[config.mk]
export PLATFORM = ihp-sg13g2
export DESIGN_NAME = updown_counter_param_flat
export DESIGN_NICKNAME = d
export VERILOG_FILES = /design/src/rtl/updown_counter_param_if.sv /design/src/rtl/updown_counter_param.sv /design/src/flat_wrapper.sv
export SDC_FILE = /design/constraint.sdc
export NUM_CORES = 1
export LEC_CHECK = 0
export ABC_CLOCK_PERIOD_IN_PS = 990
export BUFFER_PORTS_ARGS = -buffer_cell sg13g2_buf_2
export CORE_UTILIZATION = 30
export DETAILED_ROUTE_END_ITERATION = 7
export SETUP_SLACK_MARGIN = 0.5
export SYNTH_ARGS = -nofsm -noshare
export SYNTH_HDL_FRONTEND = slang
export SYNTH_SLANG_ARGS = --single-unit
export TNS_END_PERCENT = 1
[constraint.sdc]
create_clock -name clk -period 0.99 [get_ports clk]
set_input_delay 0.099 -clock clk [delete_from_list [all_inputs] [get_ports clk]]
set_output_delay 0.099 -clock clk [all_outputs]
set_load 0.02 [all_outputs]
[src/rtl/updown_counter_param_if.sv]
// Bus bundle for updown_counter_param: count controls in, count and event flags out.
// Define UDC_MATCH_EN to add the cmp_val/match compare pair.
interface updown_counter_param_if #(
    parameter int WIDTH  = 8,
    parameter int STEP_W = 1
);
    logic              en;
    logic              ctl;
    logic              load;
    logic [WIDTH-1:0]  load_val;
    logic [STEP_W-1:0] step;
    logic [WIDTH-1:0]  out;
    logic              at_max;
    logic              at_min;
    logic              ovf;
    logic              udf;
`ifdef UDC_MATCH_EN
    logic [WIDTH-1:0]  cmp_val;
    logic              match;

    modport master (
        output en, ctl, load, load_val, step, cmp_val,
        input  out, at_max, at_min, ovf, udf, match
    );
    modport slave (
        input  en, ctl, load, load_val, step, cmp_val,
        output out, at_max, at_min, ovf, udf, match
    );
`else
    modport master (
        output en, ctl, load, load_val, step,
        input  out, at_max, at_min, ovf, udf
    );
    modport slave (
        input  en, ctl, load, load_val, step,
        output out, at_max, at_min, ovf, udf
    );
`endif
endinterface

[src/rtl/updown_counter_param.sv]
// Parametrised up/down counter with load, step, wrap/saturate and boundary event pulses.
// Define UDC_MATCH_EN to add a registered out==cmp_val match flag.
module updown_counter_param #(
    parameter int WIDTH  = 8,
    parameter int LIMIT  = 2**WIDTH - 1,
    parameter int STEP_W = 1,
    parameter bit WRAP   = 1'b1
) (
    input  logic                  clk,
    input  logic                  reset,
    updown_counter_param_if.slave bus
);
    localparam logic [WIDTH:0]   LIMIT_X = (WIDTH+1)'(LIMIT);
    localparam logic [WIDTH:0]   MOD_X   = (WIDTH+1)'(LIMIT + 1);
    localparam logic [WIDTH-1:0] LIMIT_W = WIDTH'(LIMIT);

    logic [WIDTH-1:0] out_q, out_d;
    logic             ovf_q, ovf_d;
    logic             udf_q, udf_d;

    // One extra bit so the up-sum and the boundary compares cannot overflow.
    logic [WIDTH:0] out_x, step_x, load_x;
    logic [WIDTH:0] sum_x, diff_x, wrap_up_x, wrap_dn_x;

    assign out_x     = {1'b0, out_q};
    assign step_x    = (WIDTH+1)'(bus.step);
    assign load_x    = {1'b0, bus.load_val};
    assign sum_x     = out_x + step_x;
    assign diff_x    = out_x - step_x;
    assign wrap_up_x = sum_x - MOD_X;
    assign wrap_dn_x = out_x + MOD_X - step_x;

    always_comb begin
        out_d = out_q;
        ovf_d = 1'b0;
        udf_d = 1'b0;
        if (bus.load) begin
            out_d = (load_x > LIMIT_X) ? LIMIT_W : bus.load_val;
        end else if (bus.en) begin
            if (bus.ctl) begin
                if (sum_x > LIMIT_X) begin
                    ovf_d = 1'b1;
                    out_d = WRAP ? WIDTH'(wrap_up_x) : LIMIT_W;
                end else begin
                    out_d = WIDTH'(sum_x);
                end
            end else begin
                if (step_x > out_x) begin
                    udf_d = 1'b1;
                    out_d = WRAP ? WIDTH'(wrap_dn_x) : '0;
                end else begin
                    out_d = WIDTH'(diff_x);
                end
            end
        end
    end

    always_ff @(posedge clk) begin
        if (reset) begin
            out_q <= '0;
            ovf_q <= 1'b0;
            udf_q <= 1'b0;
        end else begin
            out_q <= out_d;
            ovf_q <= ovf_d;
            udf_q <= udf_d;
        end
    end

    assign bus.out    = out_q;
    assign bus.ovf    = ovf_q;
    assign bus.udf    = udf_q;
    assign bus.at_max = (out_q == LIMIT_W);
    assign bus.at_min = (out_q == '0);

`ifdef UDC_MATCH_EN
    logic match_q;

    // Compare against the next count so match lines up with out in the same cycle.
    always_ff @(posedge clk) begin
        if (reset) begin
            match_q <= 1'b0;
        end else begin
            match_q <= (out_d == bus.cmp_val);
        end
    end

    assign bus.match = match_q;
`endif
endmodule
[src/flat_wrapper.sv]
// flat-port wrapper written by rule: the top's interface ports become plain ports
module updown_counter_param_flat 
#(
    parameter int WIDTH  = 8,
    parameter int LIMIT  = 2**WIDTH - 1,
    parameter int STEP_W = 1,
    parameter bit WRAP   = 1'b1
)
  (clk, reset, bus_en, bus_ctl, bus_load, bus_load_val, bus_step, bus_out, bus_at_max, bus_at_min, bus_ovf, bus_udf);
  updown_counter_param_if #(.WIDTH(WIDTH), .STEP_W(STEP_W)) bus_i ();
  input  logic clk;
  input  logic reset;
  input wire logic [$bits(bus_i.en)-1:0] bus_en;
  input wire logic [$bits(bus_i.ctl)-1:0] bus_ctl;
  input wire logic [$bits(bus_i.load)-1:0] bus_load;
  input wire logic [$bits(bus_i.load_val)-1:0] bus_load_val;
  input wire logic [$bits(bus_i.step)-1:0] bus_step;
  output wire logic [$bits(bus_i.out)-1:0] bus_out;
  output wire logic [$bits(bus_i.at_max)-1:0] bus_at_max;
  output wire logic [$bits(bus_i.at_min)-1:0] bus_at_min;
  output wire logic [$bits(bus_i.ovf)-1:0] bus_ovf;
  output wire logic [$bits(bus_i.udf)-1:0] bus_udf;
  assign bus_i.en = bus_en;
  assign bus_i.ctl = bus_ctl;
  assign bus_i.load = bus_load;
  assign bus_i.load_val = bus_load_val;
  assign bus_i.step = bus_step;
  assign bus_out = bus_i.out;
  assign bus_at_max = bus_i.at_max;
  assign bus_at_min = bus_i.at_min;
  assign bus_ovf = bus_i.ovf;
  assign bus_udf = bus_i.udf;
  updown_counter_param #(.WIDTH(WIDTH), .LIMIT(LIMIT), .STEP_W(STEP_W), .WRAP(WRAP)) u_core (.clk(clk), .reset(reset), .bus(bus_i));
endmodule
=== Word-level counts from Yosys, hierarchy flattened ===
Cells that the tools add are included.

* Register bits: 10
* Output and inout port bits: 12
* Word-level logic and storage cells: 26

* Add/sub/neg operators: 5
* Magnitude comparators: 3
* Equality and inequality tests: 1
* Muxes and demuxes: 8
* Bitwise logic cells: 2
* Reductions and logical operators: 4

{| class="wikitable"
|+ Operators by type and width
! operator !! count
|-
| 8-bit 2-to-1 mux || 6
|-
| 8-bit by 1-bit subtractor with 8-bit output || 2
|-
| 8-bit by 1-bit adder with 9-bit output || 1
|-
| 9-bit by 8-bit > comparator with 1-bit output (second input constant) || 1
|-
| 8-bit by 1-bit adder with 8-bit output (second input constant) || 1
|-
| 8-bit == test (second input constant) || 1
|-
| 1-bit by 8-bit > comparator with 1-bit output || 1
|-
| 8-bit > comparator (second input constant) || 1
|-
| 8-bit logical NOT || 1
|-
| 4-bit OR reduction || 2
|-
| 8-bit by 1-bit subtractor with 8-bit output (second input constant) || 1
|-
| 1-bit 2-to-1 mux || 2
|-
| 1-bit inverter || 2
|-
| 2-bit nonzero test || 1
|}

=== Depth between registers and ports, before layout ===
Gate-level depths: netlist of the first run.

* Depth in word-level cells: 6
* Depth in mapped cells: 6

=== Least setup slack after synthesis of the first run ===
OpenSTA, ideal clock, no wires.

* Path kind: flip-flop to flip-flop
* From: register u_core.out_q[2], in the netlist u_core.bus.out[2]
* To: register u_core.udf_q, in the netlist u_core.bus.udf
* Library setup time: 121 ps
* Arrival: 959 ps
* Required time: 869 ps
* Path slack: -89 ps
* Stages on the path, launching flop included: 5
* Buffers on the path: 0
* Period minus slack after synthesis: 1079 ps
* Cell sequence: dfrbpq_1 -> nor3_2 -> nand2_1 -> nor4_1 -> and2_1

* Longest elaborated chain between the ends: 2

{| class="wikitable"
|+ RTL lines
! what !! line !! source
|-
| from (decl) || updown_counter_param.sv:17 || <nowiki>logic [WIDTH-1:0] out_q, out_d;</nowiki>
|-
| from (signal assigned) || updown_counter_param.sv:64 || <nowiki>out_q <= out_d;</nowiki>
|-
| 1-bit by 8-bit > comparator with 1-bit output || updown_counter_param.sv:48 || <nowiki>if (step_x > out_x) begin</nowiki>
|-
| 1-bit 2-to-1 mux || updown_counter_param.sv:48 ||
|-
| to (signal assigned) || updown_counter_param.sv:66 || <nowiki>udf_q <= udf_d;</nowiki>
|-
| to (decl) || updown_counter_param.sv:19 || <nowiki>logic udf_q, udf_d;</nowiki>
|}

No other way between the ends.
A chain may end at the register's enable or synchronous reset.

=== Final worst setup path of the first run ===
* From: register u_core.out_q[2], in the netlist u_core.bus.out[2]
* To: output bus_at_min

* Longest elaborated chain between the ends: 1

{| class="wikitable"
|+ RTL lines
! what !! line !! source
|-
| 8-bit logical NOT || updown_counter_param.sv:74 || <nowiki>assign bus.at_min = (out_q == '0);</nowiki>
|-
| to (decl) || flat_wrapper.sv:20 || <nowiki>output wire logic [$bits(bus_i.at_min)-1:0] bus_at_min;</nowiki>
|}

No other way between the ends.

==> impl_metrics.toml, run 1 <==
[routing]
wl_metal2_um = 1530
drtIter0Drc = 70
wl_metal3_um = 1244
wl_metal4_um = 39
viasPerCell = 5.423
drt_first_pass_iters = 4
via_count = 705
wl_per_cell_um = 21.64
drc = 0
routed_wl_um = 2813
detail-route-antenna-nets = 0

[sta]
fmax_ghz = 0.9986
final-setup-viol-count = 3
maxSlewHeadroom_pct = 93.52
final_hold_viol_count = 0
holdWs_ns = 0.07470
setup-tns-final_ns = -0.01453
grt_setup_unrepaired = "true"
clock_skew_ns = 0.006576
min_period_over_period_pct = 101.2
slew_violations = 0
worst_pin_slew_ns = 0.1624
final.setup.worst_slack_ns = -0.01143
fin_crit_ns = 1.001
drv_fanout = 0

[die]
num_tap_cells = 0
die_area_sq_um = 10080
fp.dieW_um = 100.4
start_util_pct = 32.73
core_sq_um = 3919
num_rows = 16
dieHeight_um = 100.4
ioPinCount = 26

[synth]
netlist_instances = 85
synth_seq_cells = 10
synthMuxAreaShare_pct = 0
ys_seq_area_share_pct = 38.19
synth_comb_area_leader = "simple AND/OR/NAND/NOR gates"
yosysWarnings = 1
synth_compound_area_share_pct = 14.28
ys_types = 23
ys.flop_type = "dfrbpq_1"
synth_xor_area_share_pct = 9.053
synth-simple-area-share_pct = 30.84
syn_area_sq_um = 1283
syn_area_per_cell_sq_um = 15.09

[placement]
io_buffers = 25
hpwl_um = 2236
place_congestion = 0.4777
dp_cells = 125
place_area_sq_um = 1595

[setup_path]
worst_path_max_delay_cell = "dfrbpq_2"
startpoint = "u_core.bus.out[2]"
cp-end-kind = "output port"
crit_type = "reg -> out"
worstPathRequired_ns = 0.89
crit_path_cell_trace = "buf_8, nor3_2, nand2_1, nor4_2, buf_2"
crit_fanout = 8
crit_arrival_ns = 0.90
r2r_start = "u_core.bus.out[2]"
critPathLaunchType = "flop"
slowest_delay_ns = 0.21

[final_layout]
drive_above_1_share_pct = 36.92
fin_area_sq_um = 1758
layoutNonFillerInstCount = 130
final_cell_mix = "buf_2 (25), nand2_1 (10), tiehi (10)"
area_delta_synth_final_pct = 37.06
nets = 146
layout_commonest_cell = "buf_2"
diodes = 0

[cts]
holdBufCountCts = 0
cts_root_buf = "buf_2"
cts.sinks = 10
numCtsBuffers = 3
clock_latency_ns = 0.16
clk_pin_slew_worst_paths_ns = 0.07
h-tree-depth = 1
cts.path.max_buffers = 2
cts_tree = "built"

[power]
ir_drop_mv = 5.208
p_per_area_nw_per_um2 = 530.2
p_leak_nw = 142.0
design_power_total_uw = 932.2

[hold_path]
hold_start = "reset"
hold_class = "in -> reg"

[grt]
antenna_found_initial = 0
grt_pass1_wl_um = 4593
grt_max_degree = 9
grt_usage_pct = 4.316
grt_pass1_vias = 773
grt-busiest-layer = "Metal2"
global_route.usage.metal4_pct = 0
metal3_usage_pct = 7.046
use_metal2_pct = 10.65
grt_remaining_overflow = 0

[status]
violations = "setup timing"
status = "complete, but fails checks"

[job]
maxCapViolations = 0
-- cells in the mapped netlist, types with 3 or more instances --
master / number / area share (%)
inv_1: 4 / 1.7
nor4_1: 3 / 2.5
nor2_1: 7 / 4.0
nand3_1: 4 / 2.8
o21ai_1: 7 / 5.0
and3_1: 3 / 3.0
and2_1: 4 / 2.8
nand2_1: 10 / 5.7
nand4_1: 4 / 3.4
a21oi_1: 9 / 6.4
xnor2_1: 7 / 7.9
dfrbpq_1: 10 / 38
-- logic make-up (layout without fill, tap and decap cells) --
logic type                Yosys count  in the layout
and+or+nand+nor                    41             41
AOI/OAI and AO/OA                  19             19
DFF                                10             10
xor gates and xnor gates            8              8
buffers and inverters               6             42
other                               1             10
-- stage by stage --
stage,worst slack (ns),utilization [%]
CTS,-0.03097,44.03
global placement,0.04067,40.69
global route,-0.09213,44.86
finish,-0.01143,44.86
floorplan,0.02591,-
detailed placement,0.03119,40.69
-- critical path: cells and delay by family (launching register included) --
family / cells / cell delay, ns
buffers and inverters: 2 / 0.22
DFF: 1 / 0.21
and+or+nand+nor: 3 / 0.31
-- report_power, final --
| group | total, mW | internal (mW) | switching, mW |
|---|---|---|---|
| logic | 0.185 | 0.0924 | 0.0924 |
| clock network | 0.150 | 0.0606 | 0.0894 |
| registers | 0.597 | 0.574 | 0.0232 |
-- flip-flops by register name (all words and copies together), names as in the netlist --
signal,flops
u_core.bus.udf,1
u_core.bus.ovf,1
u_core.bus.out,8
-- per-layer routing --
metal / vias up / part of all wire (%)
Metal5: - / 0
Metal4: 0 / 1.4
Metal3: 8 / 44
Metal2: 310 / 54
Metal1: 387 / -
-- timing repair --
item	in CTS	in global routing
setup buffers	1	1
endpoints found under the setup margin	22	22
pin swaps	18	6
cloned	0	0
resized for setup	14	4
-- layout make-up --
cell class	instances	area (sq um)
Multi-Input combinational cell	68	725.8
Inverter	4	21.77
Timing Repair Buffer	35	408.2
Tie cell	10	72.58
Clock buffer	3	27.22
Sequential cell	10	502.6
Fill cell	262	2161
-- worst paths after layout --
| kind | endpoint | cells past startpoint | slack (ns) |
|---|---|---|---|
| setup / recovery | bus_at_min | 5 | -0.01 |
| hold / removal | u_core.bus.out[5] | 2 | 0.07 |
| setup reg to reg | u_core.bus.out[5] | 7 | 0 |
| hold reg to reg | u_core.bus.ovf | 2 | 0.32 |
No activity file was read; power rests on OpenSTA's default activity.
==> run 2: changes to the inputs <==
--- a/config.mk
+++ b/config.mk
@@ -9,4 +9,5 @@
 export BUFFER_PORTS_ARGS = -buffer_cell sg13g2_buf_2
 export CORE_UTILIZATION = 30
+export CTS_BUF_LIST = sg13g2_buf_16
 export DETAILED_ROUTE_END_ITERATION = 7
 export SETUP_SLACK_MARGIN = 0.5
==> constraint.sdc (replaced) <==
create_clock -name clk -period 0.99 [get_ports clk]
set_input_delay 0.099 -clock clk [delete_from_list [all_inputs] [get_ports clk]]
set_output_delay 0.099 -clock clk [all_outputs]
set_load 0.05 [all_outputs]
==> run 2 against run 1 <==
  * The flow now finishes without violations
  * Cell area rose by 8.7%
  * Setup slack improved by 0.029 ns
  * Clock skew fell by 0.0061 ns
  * Clock power rose to 3.8 times the previous value
  * Sequential share of layout area fell by 2.3 points
  * Fmax rose by 3.0%
  * Critical path depth did not move
  * Via count rose by 0.99%
  * Largest power group unchanged
==> impl_metrics.toml, run 2 (synthesis results as in run 1) <==
[die]
ioPinCount = 26
num_rows = 16
core_sq_um = 3919
die_area_sq_um = 10080
num_tap_cells = 0
start_util_pct = 32.73
fp.dieW_um = 100.4
dieHeight_um = 100.4

[setup_path]
critPathLaunchType = "flop"
r2r_slack_ns = 0.02
crit_type = "reg -> reg"
crit_fanout = 6
cp-end-kind = "flop"
crit_arrival_ns = 0.97
worstPathRequired_ns = 0.99

[sta]
drv_fanout = 0
worst_pin_slew_ns = 0.1800
clock_skew_ns = 0.0004977
maxSlewHeadroom_pct = 92.82
min_period_over_period_pct = 98.21
final_hold_viol_count = 0
fmax_ghz = 1.029
slew_violations = 0
final-setup-viol-count = 0
fin_crit_ns = 0.9723
final.setup.worst_slack_ns = 0.01773
grt_setup_unrepaired = "true"

[final_layout]
largest_register_ffs = 8
fin_area_sq_um = 1911
fin_util_pct = 48.75
layout_commonest_cell = "buf_2"
final_cell_mix = "buf_2 (18), buf_1 (12), nand2_1 (10), tiehi (10)"
area_delta_synth_final_pct = 48.94
layoutNonFillerInstCount = 135
diodes = 0
nets = 150
fill_cells = 242
drive_above_1_share_pct = 31.85

[routing]
wl_metal3_um = 1211
viasPerCell = 5.274
drt_first_pass_iters = 4
detail-route-antenna-nets = 0
via_count = 712
wl_metal2_um = 1537
drtIter0Drc = 53
routed_wl_um = 2830
drc = 0
wl_per_cell_um = 20.96
wl_metal4_um = 80

[grt]
grt_max_degree = 9
grt_usage_pct = 4.166
grt_pass1_wl_um = 4413
grt_pass1_vias = 715
grt_remaining_overflow = 0
antenna_found_initial = 0

[hold_path]
hold_class = "in -> reg"

[placement]
dp_slack_ns = -0.01783
place_congestion = 0.4739
place_area_sq_um = 1564
dp_cells = 122
io_buffers = 25
hpwl_um = 2187

[cts]
numCtsBuffers = 3
clock_latency_ns = 0.12
cts.path.max_buffers = 2
clk_pin_slew_worst_paths_ns = 0.02
cts_tree = "built"
cts.sinks = 10
cts_root_buf = "buf_16"
h-tree-depth = 1

[power]
p_per_area_nw_per_um2 = 732.4
ir_drop_mv = 6.456
p_leak_nw = 138.4

[job]
maxCapViolations = 0

[status]
status = "finished clean"
## run 2: cell types whose count changed in the layout (fill, tap and decap cells not counted)
cell / change
buf_8: +2
inv_1: +1
a21oi_2: -3
buf_16: +3
a21oi_1: +3
buf_2: -7
buf_1: +6
## run 2: power by group
part | switching [mW] | total [mW] | internal [mW]
clock | 0.133 | 0.577 | 0.443
sequential | 0.0238 | 0.604 | 0.580
combinational | 0.121 | 0.218 | 0.0973
## run 2: final cells by class
| cell class | count | area, sq um | area share, % |
|---|---|---|---|
| Tie cell | 10 | 72.58 | 3.799 |
| Inverter | 4 | 21.77 | 1.140 |
| Clock buffer | 3 | 136.1 | 7.123 |
| Sequential cell | 10 | 502.6 | 26.31 |
| Clock inverter | 1 | 5.443 | 0.2849 |
| Multi-Input combinational cell | 68 | 709.4 | 37.13 |
| Timing Repair Buffer | 39 | 462.7 | 24.22 |
## run 2: per-stage QoR
| stage | hold slack, ns | TNS [ns] | total power, mW |
|---|---|---|---|
| 2_1_floorplan | 0.1488 | -0.8386 | 0.7333 |
| 3_3_place_gp | 0.2415 | 0 | 0.7839 |
| 3_5_place_dp | 0.2429 | -0.03007 | 0.7866 |
| 4_1_cts | 0.1139 | 0 | 1.381 |
| 5_1_grt | 0.1175 | -0.09523 | 1.449 |
| 6_report | 0.1166 | 0 | 1.399 |
## run 2: worst max-delay path, stage by stage, from the launching register on
cell      delay, ns
dfrbpq_2       0.20
nor3_2         0.18
a22oi_1        0.11
or3_1          0.17
a21o_1         0.13
a21oi_2        0.05
## run 2: routing by layer
metal,track usage [%],vias to the layer above,share of wire (%)
Metal1,-,396,-
Metal4,0,0,2.8
Metal2,10.90,298,54
Metal5,0,-,0
Metal3,6.330,18,43
## run 2: timing repair
action | in CTS | in global routing
gates resized for setup | 5 | 17
endpoints found under the setup margin | 22 | 22
setup buffers | 4 | 5
pin swaps | 6 | 11
hold endpoints to repair | 0 | 0
hold buffers | 0 | 0
## run 2: path summary, 6_finish.rpt
path,from,to,cells after the start
setup / recovery,u_core.bus.out[0],u_core.bus.out[5],5
hold / removal,reset,u_core.bus.out[5],2
setup reg to reg,u_core.bus.out[0],u_core.bus.out[5],5
hold reg to reg,u_core.bus.out[7],u_core.bus.ovf,2
